--- config.mk ---
export PLATFORM = asap7
export DESIGN_NAME = ir_move_scheduler
export DESIGN_NICKNAME = d
export VERILOG_FILES = /design/src/rtl/ir_pkg.sv /design/src/rtl/ir_dir_fifo.sv /design/src/rtl/ir_move_scheduler.sv
export SDC_FILE = /design/constraint.sdc
export NUM_CORES = 1
export LEC_CHECK = 0
export BUFFER_PORTS_ARGS = -buffer_cell BUFx2_ASAP7_75t_R
export CORE_UTILIZATION = 53
export CORNER = BC
export DETAILED_ROUTE_END_ITERATION = 10
export PLACE_DENSITY = 0.78
export REMOVE_ABC_BUFFERS = 1
export SETUP_SLACK_MARGIN = 2.0
export SLEW_MARGIN = 20
export SYNTH_ARGS = -nofsm -noshare
export SYNTH_HDL_FRONTEND = slang
export SYNTH_SLANG_ARGS = --single-unit
--- constraint.sdc ---
# times in ps, capacitances in fF
create_clock -name Clock -period 205 [get_ports Clock]
set_clock_uncertainty 10 [all_clocks]
set_input_delay 20.5 -clock Clock [delete_from_list [all_inputs] [get_ports Clock]]
set_output_delay 20.5 -clock Clock [all_outputs]
set_load 1 [all_outputs]
--- src/rtl/ir_pkg.sv ---
// Shared types and default constants for the IR move scheduler.
package ir_pkg;

    typedef enum logic [1:0] {
        DIR_UP    = 2'd0,
        DIR_DOWN  = 2'd1,
        DIR_LEFT  = 2'd2,
        DIR_RIGHT = 2'd3
    } dir_t;

    typedef enum logic [1:0] {
        IDLE  = 2'd0,
        ARMED = 2'd1,
        APPLY = 2'd2
    } sched_state_t;

    localparam int DEPTH_DEF = 4;
    localparam int STEP_DEF  = 8;
    localparam int X_MAX_DEF = 639;
    localparam int Y_MAX_DEF = 479;

endpackage

--- src/rtl/ir_dir_fifo.sv ---
// DEPTH-entry, 2-bit-wide synchronous FIFO holding queued move directions.
// A push while full is accepted only when a pop happens in the same cycle.
module ir_dir_fifo #(
    parameter int DEPTH = 4,
    parameter int CW    = $clog2(DEPTH) + 1
) (
    input  logic          clk,
    input  logic          rst,
    input  logic          push,
    input  logic          pop,
    input  logic [1:0]    din,
    output logic [1:0]    dout,
    output logic          full,
    output logic          empty,
    output logic [CW-1:0] count
);
    localparam int AW = $clog2(DEPTH);

    logic [1:0]    mem_q [DEPTH];
    logic [AW-1:0] wr_ptr_q;
    logic [AW-1:0] rd_ptr_q;
    logic [CW-1:0] count_q;
    logic          do_push;
    logic          do_pop;

    assign full    = (count_q == CW'(DEPTH));
    assign empty   = (count_q == '0);
    assign do_pop  = pop & ~empty;
    assign do_push = push & (~full | do_pop);
    assign dout    = mem_q[rd_ptr_q];
    assign count   = count_q;

    // NOTE: storage is not reset; entries are only read behind a valid count, so
    // leaving it out keeps the array a plain RAM.
    always_ff @(posedge clk) begin
        if (do_push) begin
            mem_q[wr_ptr_q] <= din;
        end
    end

    // NOTE: sequential state always uses non-blocking assignment so every register
    // samples pre-edge values regardless of statement order.
    always_ff @(posedge clk or posedge rst) begin
        if (rst) begin
            wr_ptr_q <= '0;
            rd_ptr_q <= '0;
            count_q  <= '0;
        end else begin
            if (do_push) wr_ptr_q <= wr_ptr_q + 1'b1;
            if (do_pop)  rd_ptr_q <= rd_ptr_q + 1'b1;
            case ({do_push, do_pop})
                2'b10:   count_q <= count_q + 1'b1;
                2'b01:   count_q <= count_q - 1'b1;
                default: ;
            endcase
        end
    end

endmodule

--- src/rtl/ir_move_scheduler.sv ---
// Queues IR direction strobes and applies at most one saturating position move
// per video frame, so the drawing logic only sees changes aligned to vblank.
module ir_move_scheduler
    import ir_pkg::*;
#(
    parameter int DEPTH = DEPTH_DEF,
    parameter int STEP  = STEP_DEF,
    parameter int X_MAX = X_MAX_DEF,
    parameter int Y_MAX = Y_MAX_DEF,
    parameter int X_W   = 10,
    parameter int Y_W   = 9
) (
    input  logic                     Clock,
    input  logic                     Reset,
    input  logic                     Readable,
    input  logic                     Up,
    input  logic                     Down,
    input  logic                     Left,
    input  logic                     Right,
    input  logic                     Frame_Tick,
    output logic [X_W-1:0]           Pos_X,
    output logic [Y_W-1:0]           Pos_Y,
    output logic                     Move_Valid,
    output logic                     Overflow,
    output logic [$clog2(DEPTH):0]   Queue_Count
);
    localparam int CW = $clog2(DEPTH) + 1;
    localparam logic [X_W:0] XS = (X_W + 1)'(STEP);
    localparam logic [X_W:0] XM = (X_W + 1)'(X_MAX);
    localparam logic [Y_W:0] YS = (Y_W + 1)'(STEP);
    localparam logic [Y_W:0] YM = (Y_W + 1)'(Y_MAX);

    sched_state_t   state_q, state_d;
    dir_t           cap_dir, head_dir;
    logic           cap_valid, fifo_push, fifo_pop, fifo_full, fifo_empty, apply_move;
    logic [1:0]     fifo_dout;
    logic [CW-1:0]  fifo_count;
    logic [X_W-1:0] pos_x_q, pos_x_d;
    logic [Y_W-1:0] pos_y_q, pos_y_d;
    logic [X_W:0]   x_ext;
    logic [Y_W:0]   y_ext;
    logic           move_valid_q, overflow_q;

    // Fixed priority Up > Down > Left > Right.
    always_comb begin
        cap_dir = DIR_RIGHT;
        if (Up)        cap_dir = DIR_UP;
        else if (Down) cap_dir = DIR_DOWN;
        else if (Left) cap_dir = DIR_LEFT;
    end

    assign cap_valid  = Readable & (Up | Down | Left | Right);
    assign fifo_push  = cap_valid & (~fifo_full | fifo_pop);
    assign head_dir   = dir_t'(fifo_dout);
    assign apply_move = fifo_pop & ~fifo_empty;

    ir_dir_fifo #(.DEPTH(DEPTH), .CW(CW)) u_fifo (
        .clk   (Clock),
        .rst   (Reset),
        .push  (fifo_push),
        .pop   (fifo_pop),
        .din   (cap_dir),
        .dout  (fifo_dout),
        .full  (fifo_full),
        .empty (fifo_empty),
        .count (fifo_count)
    );

    always_ff @(posedge Clock or posedge Reset) begin
        if (Reset) state_q <= IDLE;
        else       state_q <= state_d;
    end

    // NOTE: every signal written here gets a default first so no path leaves it
    // unassigned, which would otherwise infer a latch.
    always_comb begin
        state_d = state_q;
        case (state_q)
            IDLE:    if (fifo_push)  state_d = ARMED;
            ARMED:   if (Frame_Tick) state_d = APPLY;
            APPLY:   state_d = (fifo_push || fifo_count > CW'(1)) ? ARMED : IDLE;
            default: state_d = IDLE;
        endcase
    end

    always_comb begin
        fifo_pop = 1'b0;
        case (state_q)
            APPLY:   fifo_pop = 1'b1;
            default: fifo_pop = 1'b0;
        endcase
    end

    // Widen by one bit so the clamp comparisons cannot wrap.
    always_comb begin
        pos_x_d = pos_x_q;
        pos_y_d = pos_y_q;
        x_ext   = {1'b0, pos_x_q};
        y_ext   = {1'b0, pos_y_q};
        if (apply_move) begin
            case (head_dir)
                DIR_UP:    pos_y_d = (y_ext < YS) ? '0 : Y_W'(y_ext - YS);
                DIR_DOWN:  pos_y_d = (y_ext + YS > YM) ? Y_W'(Y_MAX) : Y_W'(y_ext + YS);
                DIR_LEFT:  pos_x_d = (x_ext < XS) ? '0 : X_W'(x_ext - XS);
                DIR_RIGHT: pos_x_d = (x_ext + XS > XM) ? X_W'(X_MAX) : X_W'(x_ext + XS);
                default:   ;
            endcase
        end
    end

    always_ff @(posedge Clock or posedge Reset) begin
        if (Reset) begin
            pos_x_q      <= X_W'(X_MAX / 2);
            pos_y_q      <= Y_W'(Y_MAX / 2);
            move_valid_q <= 1'b0;
            overflow_q   <= 1'b0;
        end else begin
            pos_x_q      <= pos_x_d;
            pos_y_q      <= pos_y_d;
            move_valid_q <= apply_move;
            overflow_q   <= cap_valid & fifo_full & ~fifo_pop;
        end
    end

    assign Pos_X       = pos_x_q;
    assign Pos_Y       = pos_y_q;
    assign Move_Valid  = move_valid_q;
    assign Overflow    = overflow_q;
    assign Queue_Count = fifo_count;

endmodule

Word-level counts from Yosys, hierarchy flattened
Memory sizes are Yosys's and may differ from the RTL's.
Index checks and enable logic that the tools add are counted.
Word-level totals
  register bits: 30
  RAM bits: 8
  output and inout bits: 24
  logic and storage cells: 73
  memories: 1
Memories
  u_fifo.mem_q: depth 4, bits a word 2, rd ports 1, clocked after Yosys merged registers in 0, wr ports 1, RTL line ir_dir_fifo.sv:19  | logic [1:0] mem_q [DEPTH];
Operators by class
  add/sub/neg operators: 8
  $lt $le $gt $ge: 5
  eq/ne operators: 10
  mux-type cells: 17
  bitwise gates (word level): 14
  reductions and logical operators: 10
Operator list (count)
  $mux 10: 2
  $pmux 10 s2: 1
  $mux 9: 2
  $pmux 9 s2: 1
  $add 10x4->11 const B: 1
  $gt 11x10->1 const B: 1
  $add 9x4->10 const B: 1
  $gt 10x9->1 const B: 1
  $lt 10x4->1 const B: 1
  $sub 10x4->10 const B: 1
  $lt 9x4->1 const B: 1
  $sub 9x4->9 const B: 1
  $eq 2x2->1 const B: 4
  $mux 2: 4
  $and 1x1->1: 6
  $eq 2x1->1 const B: 3
  $pmux 2 s3: 1
  $pmux 3 s2: 1
  $reduce_and 2->1: 3
  $reduce_bool 2->1: 3
  $mux 1: 5
  $or 1x1->1: 5
  $add 2x1->2 const B: 2
  $logic_not 2->1: 2
  8 further kinds: 11

Longest topological paths before layout
Gate-level depths: netlist of run 1.
  depth after elaboration: 8
  mapped depth: 8
  gate-level depth less buffers: 7

Cells and area by module
From an unflattened synthesis of run 1, not the netlist that was laid out.
Unflattened totals
  cells, all modules: 265
  area, all modules: 34.176 um^2
Modules (own cells, without submodules)
  ir_move_scheduler: instances 1, cells an instance 170, area each 21.739 um^2
  ir_dir_fifo: instances 1, cells an instance 95, area each 12.437 um^2

Least setup slack after synthesis of run 1
No wires, ideal clock.
  path kind: register -> register
  from: reg u_fifo.rd_ptr_q[0]
  to: reg pos_x_q[4] (netlist: Pos_X[4])
  arrival time: 198.5 ps
  data required time: 179.7 ps
  slack: -18.8 ps
  cell stages (with the launch flop): 8
  path buffers: 1
  clock period less this slack: 223.8 ps
  path through: DFFASRHQNx1 INVx1 OA211x2 OA22x2 BUFx2 OA211x2 AO221x1 OAI22x1
On the way
  longest elaborated chain between the ends: 4
  elaborated cells on any way between the ends: 6
RTL lines
  from (decl): RTL line ir_dir_fifo.sv:21  | logic [AW-1:0] rd_ptr_q;
  from (signal assigned): RTL line ir_dir_fifo.sv:50  | if (do_pop) rd_ptr_q <= rd_ptr_q + 1'b1;
  $mem_v2 4x2 *
  $eq 2x2->1: RTL line ir_move_scheduler.sv:101  | case (head_dir)
  $reduce_bool 2->1 (no line)
  $reduce_and 2->1 (no line)
  to (signal assigned): RTL line ir_move_scheduler.sv:113  | pos_x_q <= X_W'(X_MAX / 2);
  to (signal assigned): RTL line ir_move_scheduler.sv:118  | pos_x_q <= pos_x_d;
  to (decl): RTL line ir_move_scheduler.sv:38  | logic [X_W-1:0] pos_x_q, pos_x_d;
Every way passes the cells marked *; elsewhere a longest branch is shown, timed or not.
A chain may end at the register's enable or synchronous reset.

Worst setup path in the final report of run 1
  from: reg u_fifo.rd_ptr_q[1]
  to: reg pos_x_q[4] (netlist: Pos_X[4])
The elaborated chain is that of the path after synthesis.

==> flow_summary_export.csv, run 1 <==
group,metric,value,unit
floorplan,initial_core_util,54.60,%
critical_path,cp_common_cell,"OA211x2",
detailed_routing,drt_iter0_markers,34,
critical_path,cp.buffers_inverters,1,
sta,fmax,4682,MHz
synth,synth-seq-cells,34,
critical_path,start_kind,"register",
floorplan,rows,28,
placement,pre_cts_ws,-11.37,ps
floorplan,die_area,94.63,um^2
detailed_routing,wl_per_cell,1.541,um
cts,cts_inserted_buffers,5,
sta,finalHoldViolCount,0,
critical_path,path_class,"register to register",
sta,post-route-period-util,104.2,%
global_route,grt.total_usage,7.908,%
power_and_ir_drop,ir_drop,10.13,mV
detailed_routing,num_vias,2522,
synth,yosys.area.top_type,"DFFASRHQNx1",
finish,n_antenna_cell,0,
critical_path,critPathSlowestCell,"DFFASRHQNx1",
sta,setup_violations,8,
finish,fillers,294,
finish,drive_gt1_share,42.90,%
finish,final_core_util,70.62,%
synth,synthTopCellsByArea,"DFFASRHQNx1 (31%), DFFHQNx1 (7.4%), XNOR2x2 (7.1%)",
power_and_ir_drop,leakagePower,23.50,nW
finish,layout_common_cells,"BUFx2 (44), BUFx3 (38), INVx1 (33)",
global_route,grt_start_max_net_pins,17,
power_and_ir_drop,power.density,45270,nW/um^2
critical_path,cp_top_family,"compound AO/OA/AOI/OAI gates",
sta,tightestPinTransition,132.9,ps
finish,regArea,12.19,um^2
detailed_routing,detail-route-antenna-nets,0,
critical_path,crit_path_max_fanout,5,
hold_path,hp-class,"input port to register",
synth,synth.distinct_cells,35,
sta,slew_viol_final,0,
placement,dp_hpwl,454.7,um
sta,layout_setup_ws,-8.573,ps
critical_path,required,220,ps
synth,seq_area_frac_synth,38.51,%
sta,rsz0062_at_grt,"yes",
cts,root_buffer,"BUFx2",
sta,final.setup.tns,-24.25,ps
placement,numPortBuffers,31,
power_and_ir_drop,finalPower,0.001853,W
synth,synth_top_area_share,31.14,%
detailed_routing,drc,0,
synth,syn_area_per_cell,0.1324,um^2
flow_run,cap_violations,0,
detailed_routing,wl_m4,46,um
placement,gp_congestion,0.5879,
critical_path,crit_path_max_incr_delay,48,ps
status,status,"complete, but fails checks",
sta,min_period,213.6,ps
cts,cts_tree,"built",
cts,clockBufferDepth,2,
finish,layout_commonest_cell,"BUFx2",
critical_path,crit_arrival,229,ps
global_route,grt_remaining_overflow,0,
synth,syn_area,31.65,um^2
critical_path,crit_chain,"BUFx3 -> NAND2x1 -> OA211x2 -> OA22x2 -> OA211x2 -> AO221x1 -> OAI22x1",
floorplan,io_pins,32,
synth,yosysWarnings,1,
detailed_routing,dr.pass1.iters,3,
floorplan,die_y,9.728,um
global_route,grt_pass1_wl,1015,um
floorplan,fp.dieW,9.728,um
detailed_routing,wl_m2,222,um
detailed_routing,wirelength,607,um
finish,multiInputGateArea,17.36,um^2
cts,clkSinkCount,34,
critical_path,worstSetupEndpointType,"register",
cts,clk_pin_slew_worst_paths,23,ps
finish,area_delta_synth_final,29.34,%
global_route,grt_pass1_vias,2306,
detailed_routing,m3_length,325,um
status,violations,"setup timing",
floorplan,core_region_area,57.97,um^2
detailed_routing,drt-vias-per-instance,6.401,
sta,slew_headroom,58.47,%
cts,clkLatencyLatePin,38,ps
finish,fin_nets,345,
synth,syn_inst,239,
cts,htreeDepth,2,
[worst paths after layout]
| path | start | end | slack [ps] | cells past startpoint |
|---|---|---|---|---|
| worst max-delay path | u_fifo.rd_ptr_q[1] | Pos_X[4] | -9 | 7 |
| worst min-delay path | Up | u_fifo.mem_q[0][1] | 1 | 3 |
| worst max register to register | u_fifo.rd_ptr_q[1] | Pos_X[4] | -9 | 7 |
| worst min register to register | u_fifo.mem_q[1][1] | u_fifo.mem_q[1][1] | 37 | 2 |
| max in group asynchronous | Reset | u_fifo.wr_ptr_q[1] | 111 | 4 |
| min in group asynchronous | Reset | Pos_X[9] | 12 | 3 |
[worst min-delay path, delay by kind of cell]
family | cells | cell delay [ps]
and+or+nand+nor | 1 | 12
AOI/OAI and AO/OA | 1 | 17
buffers and inverters | 1 | 12
[what timing repair did]
| action | in CTS | in global routing |
|---|---|---|
| pin swaps | 7 | 8 |
| endpoints found under the hold margin | 16 | 0 |
| resized for setup | 7 | 3 |
| endpoints found under the setup margin | 11 | 13 |
| cloned | 1 | 0 |
| setup buffers | 4 | 3 |
| hold buffers | 8 | 0 |
[logic make-up after synthesis]
logic type	Yosys count	share of synthesized area, %
other	1	0.1382
and+or+nand+nor	78	22.34
buffers and inverters	48	8.383
DFF	34	38.51
xor gates and xnor gates	14	7.094
AOI/OAI and AO/OA	64	23.54
[state kept, by name (all words and copies together) (netlist names)]
signal and cells:
Move_Valid 1, Overflow 1, Pos_X 8, Pos_Y 7, state_q 2, u_fifo.count 3
u_fifo.mem_q 8, u_fifo.rd_ptr_q 2, u_fifo.wr_ptr_q 2
[layout make-up]
cell class,count,share of cell area (%)
sequential,34,29.77
tap,56,3.989
clock inverter,2,0.2849
inverter,34,3.811
clock buffer,6,1.175
timing repair buffer,79,15.78
tie,26,2.778
multi-input combinational,157,42.41
[where the power goes]
part / internal, W / switching (W) / total (W)
Combinational: 0.000678 / 0.000532 / 0.00121
Sequential: 0.000399 / 0.000109 / 0.000508
Clock: 0.0000484 / 0.0000863 / 0.000135
[synth_stat cells (all sizes together)]
cell type,number
AOI22,1
NOR2,10
OAI21,3
AND2,10
AOI21,5
TIEHI,1
OR3,15
AOI211,3
NOR3,1
AND4,3
DFFASRHQN,26
NAND2,16
AOI221,1
AO211,2
OA21,13
OAI22,2
OA211,5
BUF,14
OR2,4
AO221,2
AND5,2
OA22,2
OR4,3
AO32,5
OA33,1
INV,34
AND3,14
XNOR2,14
AO21,19
DFFHQN,8
[metal layers]
metal | global-route usage, % | vias up | part of all wire [%]
M5 | 1.715 | 0 | 2.1
M6 | 0 | 0 | 0
M7 | 0 | - | 0
M2 | 16.67 | 1377 | 37
M3 | 17.51 | 140 | 54
M4 | 2.109 | 19 | 7.6
M1 | - | 986 | -
[stage by stage]
step / hold slack [ps] / instance area (um^2) / cells
4_1_cts: 0.4952 / 40.36 / 392
3_5_place_dp: 23.24 / 38.49 / 371
3_3_place_gp: 22.80 / 38.49 / 371
2_1_floorplan: 9.285 / 31.62 / 250
5_1_grt: 1.239 / 40.94 / 394
6_report: 1.165 / 40.94 / 394
Note: power is estimated with default switching activity, not from simulation.
==> run 2, diff against run 1 <==
--- a/config.mk
+++ b/config.mk
@@ -10,7 +10,6 @@
 export CORNER = BC
 export DETAILED_ROUTE_END_ITERATION = 10
 export PLACE_DENSITY = 0.78
-export REMOVE_ABC_BUFFERS = 1
 export SETUP_SLACK_MARGIN = 2.0
 export SLEW_MARGIN = 20
 export SYNTH_ARGS = -nofsm -noshare
==> run 2 against run 1 <==
The run still ends with setup timing unresolved. Global-route usage is essentially flat. Via count shrank 0.36%. Power rose by 9.1%. Setup slack better by 2.7 ps. Routed wire length fell by 2.6%. Sequential share of layout area decreased by 0.69 points. First-iteration DRC count fell by 32%. Highest routed layer unchanged. Critical path depth did not move. Sequential cell count did not move. Non-clock buffer count up 1. Register-to-register slack improved by 3 ps.
==> flow_summary_export.csv, run 2 (synthesis gave the netlist of run 1 again) <==
group,metric,value,unit
hold_path,hp-class,"input port to register",
critical_path,start_kind,"register",
power_and_ir_drop,p_int,0.001284,W
cts,cts_tree,"built",
power_and_ir_drop,p_seq_share,25.3,%
cts,clockBufferDepth,2,
power_and_ir_drop,leakagePower,24.83,nW
sta,final.setup.tns,-15.77,ps
detailed_routing,num_vias,2513,
power_and_ir_drop,ir_drop,11.78,mV
critical_path,crit_path_max_fanout,6,
global_route,grt_start_max_net_pins,27,
critical_path,worstSetupEndpointType,"register",
cts,htreeDepth,2,
power_and_ir_drop,p_switching,0.0007382,W
power_and_ir_drop,p_comb_share,61.8,%
placement,gp_congestion,0.5610,
finish,fin_nets,345,
placement,pre_cts_ws,-1.679,ps
sta,setup_violations,6,
cts,clkSinkCount,34,
finish,area_delta_synth_final,32.43,%
floorplan,die_y,9.728,um
finish,n_antenna_cell,0,
floorplan,rows,28,
sta,tightestPinTransition,66.97,ps
cts,cts_inserted_buffers,5,
sta,rsz0062_at_grt,"yes",
sta,slew_viol_final,0,
placement,dp_hpwl,444.1,um
detailed_routing,drc,0,
cts,clk_pin_slew_worst_paths,28,ps
global_route,grt_pass1_vias,2305,
sta,layout_setup_ws,-5.891,ps
floorplan,die_area,94.63,um^2
detailed_routing,drt-vias-per-instance,6.378,
sta,fmax,4742,MHz
global_route,grt_remaining_overflow,0,
detailed_routing,dr.pass1.iters,2,
critical_path,path_class,"register to register",
sta,post-route-period-util,102.9,%
status,violations,"setup timing",
power_and_ir_drop,power.share.switching,36.50,%
cts,root_buffer,"BUFx2",
sta,min_period,210.9,ps
detailed_routing,wirelength,591,um
floorplan,io_pins,32,
flow_run,cap_violations,0,
placement,numPortBuffers,31,
power_and_ir_drop,clkPwrFrac,12.9,%
finish,layout_commonest_cell,"BUFx2",
power_and_ir_drop,power.density,48250,nW/um^2
sta,slew_headroom,79.07,%
floorplan,core_region_area,57.97,um^2
status,status,"complete, but fails checks",
cts,clkLatencyLatePin,40,ps
floorplan,fp.dieW,9.728,um
global_route,grt_pass1_wl,1011,um
global_route,grt.total_usage,7.906,%
detailed_routing,wl_per_cell,1.500,um
detailed_routing,drt_iter0_markers,23,
floorplan,initial_core_util,54.60,%
finish,layout_common_cells,"BUFx2 (46), BUFx3 (33), INVx1 (30)",
finish,drive_gt1_share,44.08,%
sta,finalHoldViolCount,0,
critical_path,required,221,ps
detailed_routing,detail-route-antenna-nets,0,
critical_path,crit_arrival,227,ps
[run 2: changes by cell type in the layout (fill, tap and decap cells not counted), moves of 2 or more]
cell / change
BUFx6f: +5
BUFx2: +2
INVx1: -3
INVx2: +2
BUFx24: +2
BUFx3: -5
[run 2: critical path: stages, from the launching register on]
cell and delay, ps:
DFFASRHQNx1 55, INVx2 13, OA211x2 32, OA211x2 31
BUFx3 17, NOR2x1 6, AO32x1 18, AO21x1 15
[run 2: repair_timing]
action | CTS | global route
setup endpoints to repair | 10 | 13
hold buffers | 9 | 0
pin swaps | 8 | 6
hold endpoints to repair | 27 | 0
cloned | 0 | 0
resized for setup | 5 | 3
setup buffers | 6 | 3
[run 2: cell type report]
cell class | instances | area (um^2)
inverter | 34 | 1.589
sequential | 34 | 12.19
multi-input combinational | 156 | 17.23
clock buffer | 8 | 1.312
tap | 56 | 1.633
fill | 304 | 16.05
timing repair buffer | 80 | 6.823
tie | 26 | 1.137
[run 2: routing by layer]
layer	routed length [um]	track usage, %	vias to the layer above
M1	-	-	983
M2	216	17.49	1362
M3	316	16.63	145
M4	47	2.235	23
M5	11	1.803	0
M6	0	0	0
M7	0	0	-
[run 2: path summary, 6_finish.rpt]
| kind | start | endpoint | slack [ps] | depth (start not counted) |
|---|---|---|---|---|
| max | u_fifo.rd_ptr_q[0] | Pos_Y[5] | -6 | 7 |
| min | Readable | Overflow | 1 | 4 |
| max reg2reg | u_fifo.rd_ptr_q[0] | Pos_Y[5] | -6 | 7 |
| min reg2reg | u_fifo.mem_q[2][0] | u_fifo.mem_q[2][0] | 36 | 2 |
| max in group asynchronous | Reset | Pos_Y[7] | 142 | 4 |
| min in group asynchronous | Reset | state_q[0] | 2 | 4 |
[run 2: power by group through the flow]
stage / Clock [W] / Sequential (W) / Combinational, W
6_report: 0.000261 / 0.000511 / 0.00125
5_1_grt: 0.000269 / 0.000519 / 0.00130
4_1_cts: 0.000262 / 0.000510 / 0.00122
3_5_place_dp: 0 / 0.000518 / 0.00114
3_3_place_gp: 0 / 0.000517 / 0.00112
2_1_floorplan: 0 / 0.000511 / 0.000895
[run 2: metrics by stage]
step	hold slack, ps	cells	utilization (%)	power (W)	area (um^2)
floorplan	9.285	264	-	0.001406	33.02
global placement	22.88	368	66.70	0.001642	38.67
detailed placement	23.51	368	66.70	0.001655	38.67
CTS	1.417	391	71.65	0.001995	41.54
global route	0.4032	394	72.31	0.002085	41.92
finish	1.112	394	72.31	0.002022	41.92
==> run 3, diff against run 2 <==
--- a/config.mk
+++ b/config.mk
@@ -5,11 +5,13 @@
 export SDC_FILE = /design/constraint.sdc
 export NUM_CORES = 1
 export LEC_CHECK = 0
-export BUFFER_PORTS_ARGS = -buffer_cell BUFx2_ASAP7_75t_R
-export CORE_UTILIZATION = 53
+export ABC_AREA = 1
+export CORE_MARGIN = 1.2
+export CORE_UTILIZATION = 55
 export CORNER = BC
 export DETAILED_ROUTE_END_ITERATION = 10
-export PLACE_DENSITY = 0.78
+export DONT_BUFFER_PORTS = 1
+export PLACE_DENSITY = 0.76
 export SETUP_SLACK_MARGIN = 2.0
 export SLEW_MARGIN = 20
 export SYNTH_ARGS = -nofsm -noshare
==> run 3 against run 2 <==
The flow now finishes without violations. Global-route usage down 0.56 points. Non-clock buffer count shrank 39. Clock power is 30% lower. Combinational power up 11%. Power increased by 3.9%. Critical path depth grew 1. Via count shrank 2.6%. Worst hold slack improved by 1.5 ps. Critical path type unchanged.
==> flow_summary_export.csv, run 3 <==
group,metric,value,unit
global_route,grt_start_max_net_pins,17,
finish,n_antenna_cell,0,
synth,synth_most_common_cell,"NOR2x1",
critical_path,r2r-start,"u_fifo.rd_ptr_q[1]",
detailed_routing,dr.pass1.iters,3,
critical_path,path_class,"register to register",
global_route,grt.total_usage,7.341,%
hold_path,min_path_cells,4,
hold_path,min_from,"Down",
finish,layout_common_cells,"NOR2x1 (49), NAND2x1 (36), INVx1 (35)",
placement,dp_hpwl,494.6,um
power_and_ir_drop,leakagePower,23.87,nW
synth,syn_area,37.06,um^2
cts,clk_pin_slew_worst_paths,26,ps
detailed_routing,wl_m4,41,um
sta,tightestPinTransition,124.2,ps
floorplan,fp.dieW,10.61,um
critical_path,reg2reg_depth,8,
critical_path,start_kind,"register",
detailed_routing,wl_per_cell,1.500,um
synth,synthTopCellsByCount,"NOR2x1 (52), INVx1 (37), NAND2x1 (36)",
synth,synth-seq-cells,34,
critical_path,required,221,ps
cts,cts_tree,"built",
critical_path,critPathSlowestCell,"DFFASRHQNx1",
critical_path,cp-startpoint,"u_fifo.rd_ptr_q[1]",
critical_path,crit_chain,"BUFx6f -> INVx6 -> NOR2x2 -> OAI22x1 -> NOR2x2 -> OAI21x1 -> NOR2x1 -> AOI21x1",
placement,dpl-instance-area,40.69,um^2
floorplan,rows,29,
flow_run,cap_violations,0,
critical_path,crit_path_max_incr_delay,46,ps
critical_path,crit_arrival,216,ps
synth,syn_area_per_cell,0.1274,um^2
synth,yosys.area.top_type,"DFFASRHQNx1",
cts,cts_inserted_buffers,5,
sta,slew_headroom,61.17,%
cts,clkLatencyLatePin,39,ps
sta,rsz0062_at_grt,"yes",
sta,post-route-period-util,97.91,%
finish,fin_nets,359,
sta,setup_violations,0,
critical_path,worstSetupEndpointType,"register",
global_route,grt_pass1_vias,2393,
floorplan,io_pins,32,
synth,synth-main-ff-cell,"DFFASRHQNx1",
detailed_routing,drt_iter0_markers,50,
critical_path,cp_common_cell,"NOR2x2",
critical_path,crit_path_max_fanout,5,
detailed_routing,wl_m2,229,um
detailed_routing,detail-route-antenna-nets,0,
cts,clockBufferDepth,2,
detailed_routing,drt-vias-per-instance,5.971,
synth,syn_inst,291,
finish,fillers,368,
placement,numPortBuffers,0,
critical_path,r2r_setup_slack,4,ps
cts,root_buffer,"BUFx2",
sta,slew_viol_final,0,
finish,final_core_util,67.96,%
placement,gp_congestion,0.5818,
synth,seq_area_frac_synth,32.89,%
synth,synth.distinct_cells,29,
synth,synthTopCellsByArea,"DFFASRHQNx1 (27%), NOR2x1 (12%), NAND2x1 (8.5%)",
global_route,grt_pass1_wl,1078,um
detailed_routing,wirelength,615,um
sta,finalHoldViolCount,0,
synth,async_reset_ff_share,76.47,%
sta,min_period,200.7,ps
synth,synth_top_area_share,26.59,%
floorplan,initial_core_util,58.05,%
detailed_routing,drc,0,
floorplan,core_region_area,63.85,um^2
hold_path,hp-class,"input port to register",
power_and_ir_drop,ir_drop,10.21,mV
finish,layout_commonest_cell,"NOR2x1",
finish,drive_gt1_share,30.40,%
status,status,"complete, no violations",
power_and_ir_drop,power.density,48420,nW/um^2
global_route,grt_remaining_overflow,0,
floorplan,die_area,112.5,um^2
floorplan,die_y,10.61,um
sta,fmax,4982,MHz
detailed_routing,num_vias,2448,
cts,htreeDepth,2,
detailed_routing,m3_length,326,um
synth,yosysWarnings,1,
finish,final_area,43.39,um^2
finish,area_delta_synth_final,17.07,%
cts,clkSinkCount,34,
==> run 3: cell count changes after synthesis, sizes merged, moves of 11 or more <==
| cell | previous run | this run |
|---|---|---|
| XOR2 | 0 | 14 |
| XNOR2 | 14 | 0 |
| OR3 | 15 | 2 |
| NOR2 | 10 | 63 |
| NAND2 | 16 | 40 |
| AOI21 | 5 | 16 |
| OAI21 | 3 | 20 |
| AND3 | 14 | 3 |
==> run 3: power breakdown <==
part | switching [W] | leakage [nW] | total (W) | internal, W
Combinational | 0.000791 | 19.1 | 0.00139 | 0.000601
Sequential | 0.000124 | 4.08 | 0.000527 | 0.000403
Clock | 0.0000908 | 0.663 | 0.000182 | 0.0000908
==> run 3: final timing paths <==
| check | to |
|---|---|
| max in group asynchronous | u_fifo.count[0] |
| min | u_fifo.mem_q[2][0] |
| max | Pos_X[6] |
| min reg2reg | Pos_Y[1] |
| min in group asynchronous | Pos_Y[8] |
| max reg2reg | Pos_X[6] |
==> run 3: per-layer routing <==
| layer | GRT usage [%] | part of all wire, % | vias up |
|---|---|---|---|
| M1 | - | - | 994 |
| M2 | 15.36 | 37 | 1343 |
| M3 | 15.91 | 53 | 91 |
| M4 | 2.490 | 6.7 | 20 |
| M5 | 1.684 | 2.9 | 0 |
| M6 | 0 | 0 | 0 |
| M7 | 0 | 0 | - |
==> run 3: kinds of logic after synthesis <==
family	Yosys count	synth area share, %
simple gates	125	33.91
compound gates	61	18.29
buf+inv	56	8.733
xor+xnor	14	6.058
flops	34	32.89
other cells	1	0.1180
==> run 3: critical path: cells and delay by family, from the launching register on <==
family	cells	cell delay, ps
and+or+nand+nor	3	46
buffers and inverters	2	29
AOI/OAI and AO/OA	3	52
DFF	1	46
==> run 3: repair_timing <==
action | in CTS | in global routing
gates resized for setup | 1 | 7
endpoints found under the setup margin | 13 | 18
pin swaps | 1 | 6
hold buffers | 14 | 0
gates cloned | 0 | 0
setup buffers | 3 | 3
endpoints found under the hold margin | 17 | 0
==> run 3: stage by stage <==
stage          total power [W]  instances  setup WS (ps)  TNS [ps]  hold WS, ps
2_1_floorplan         0.001686        316          1.578         0        10.37
3_3_place_gp          0.001858        382         0.4890         0        11.11
3_5_place_dp          0.001871        382         -2.460    -2.460        10.73
4_1_cts               0.002084        407          5.519         0        2.207
5_1_grt               0.002187        410         -3.685    -10.34        2.601
6_report              0.002101        410          4.282         0        2.600
==> run 3: cell type report <==
type / count / area (um^2) / area share, %
repair buffers: 41 / 3.616 / 8.333
well taps: 58 / 1.691 / 3.898
clock inverters: 1 / 0.08748 / 0.2016
multi-input cells: 200 / 21.78 / 50.20
inverters: 43 / 2.114 / 4.872
flip-flops and latches: 34 / 12.19 / 28.09
tie cells: 26 / 1.137 / 2.621
clock buffers: 7 / 0.7727 / 1.781
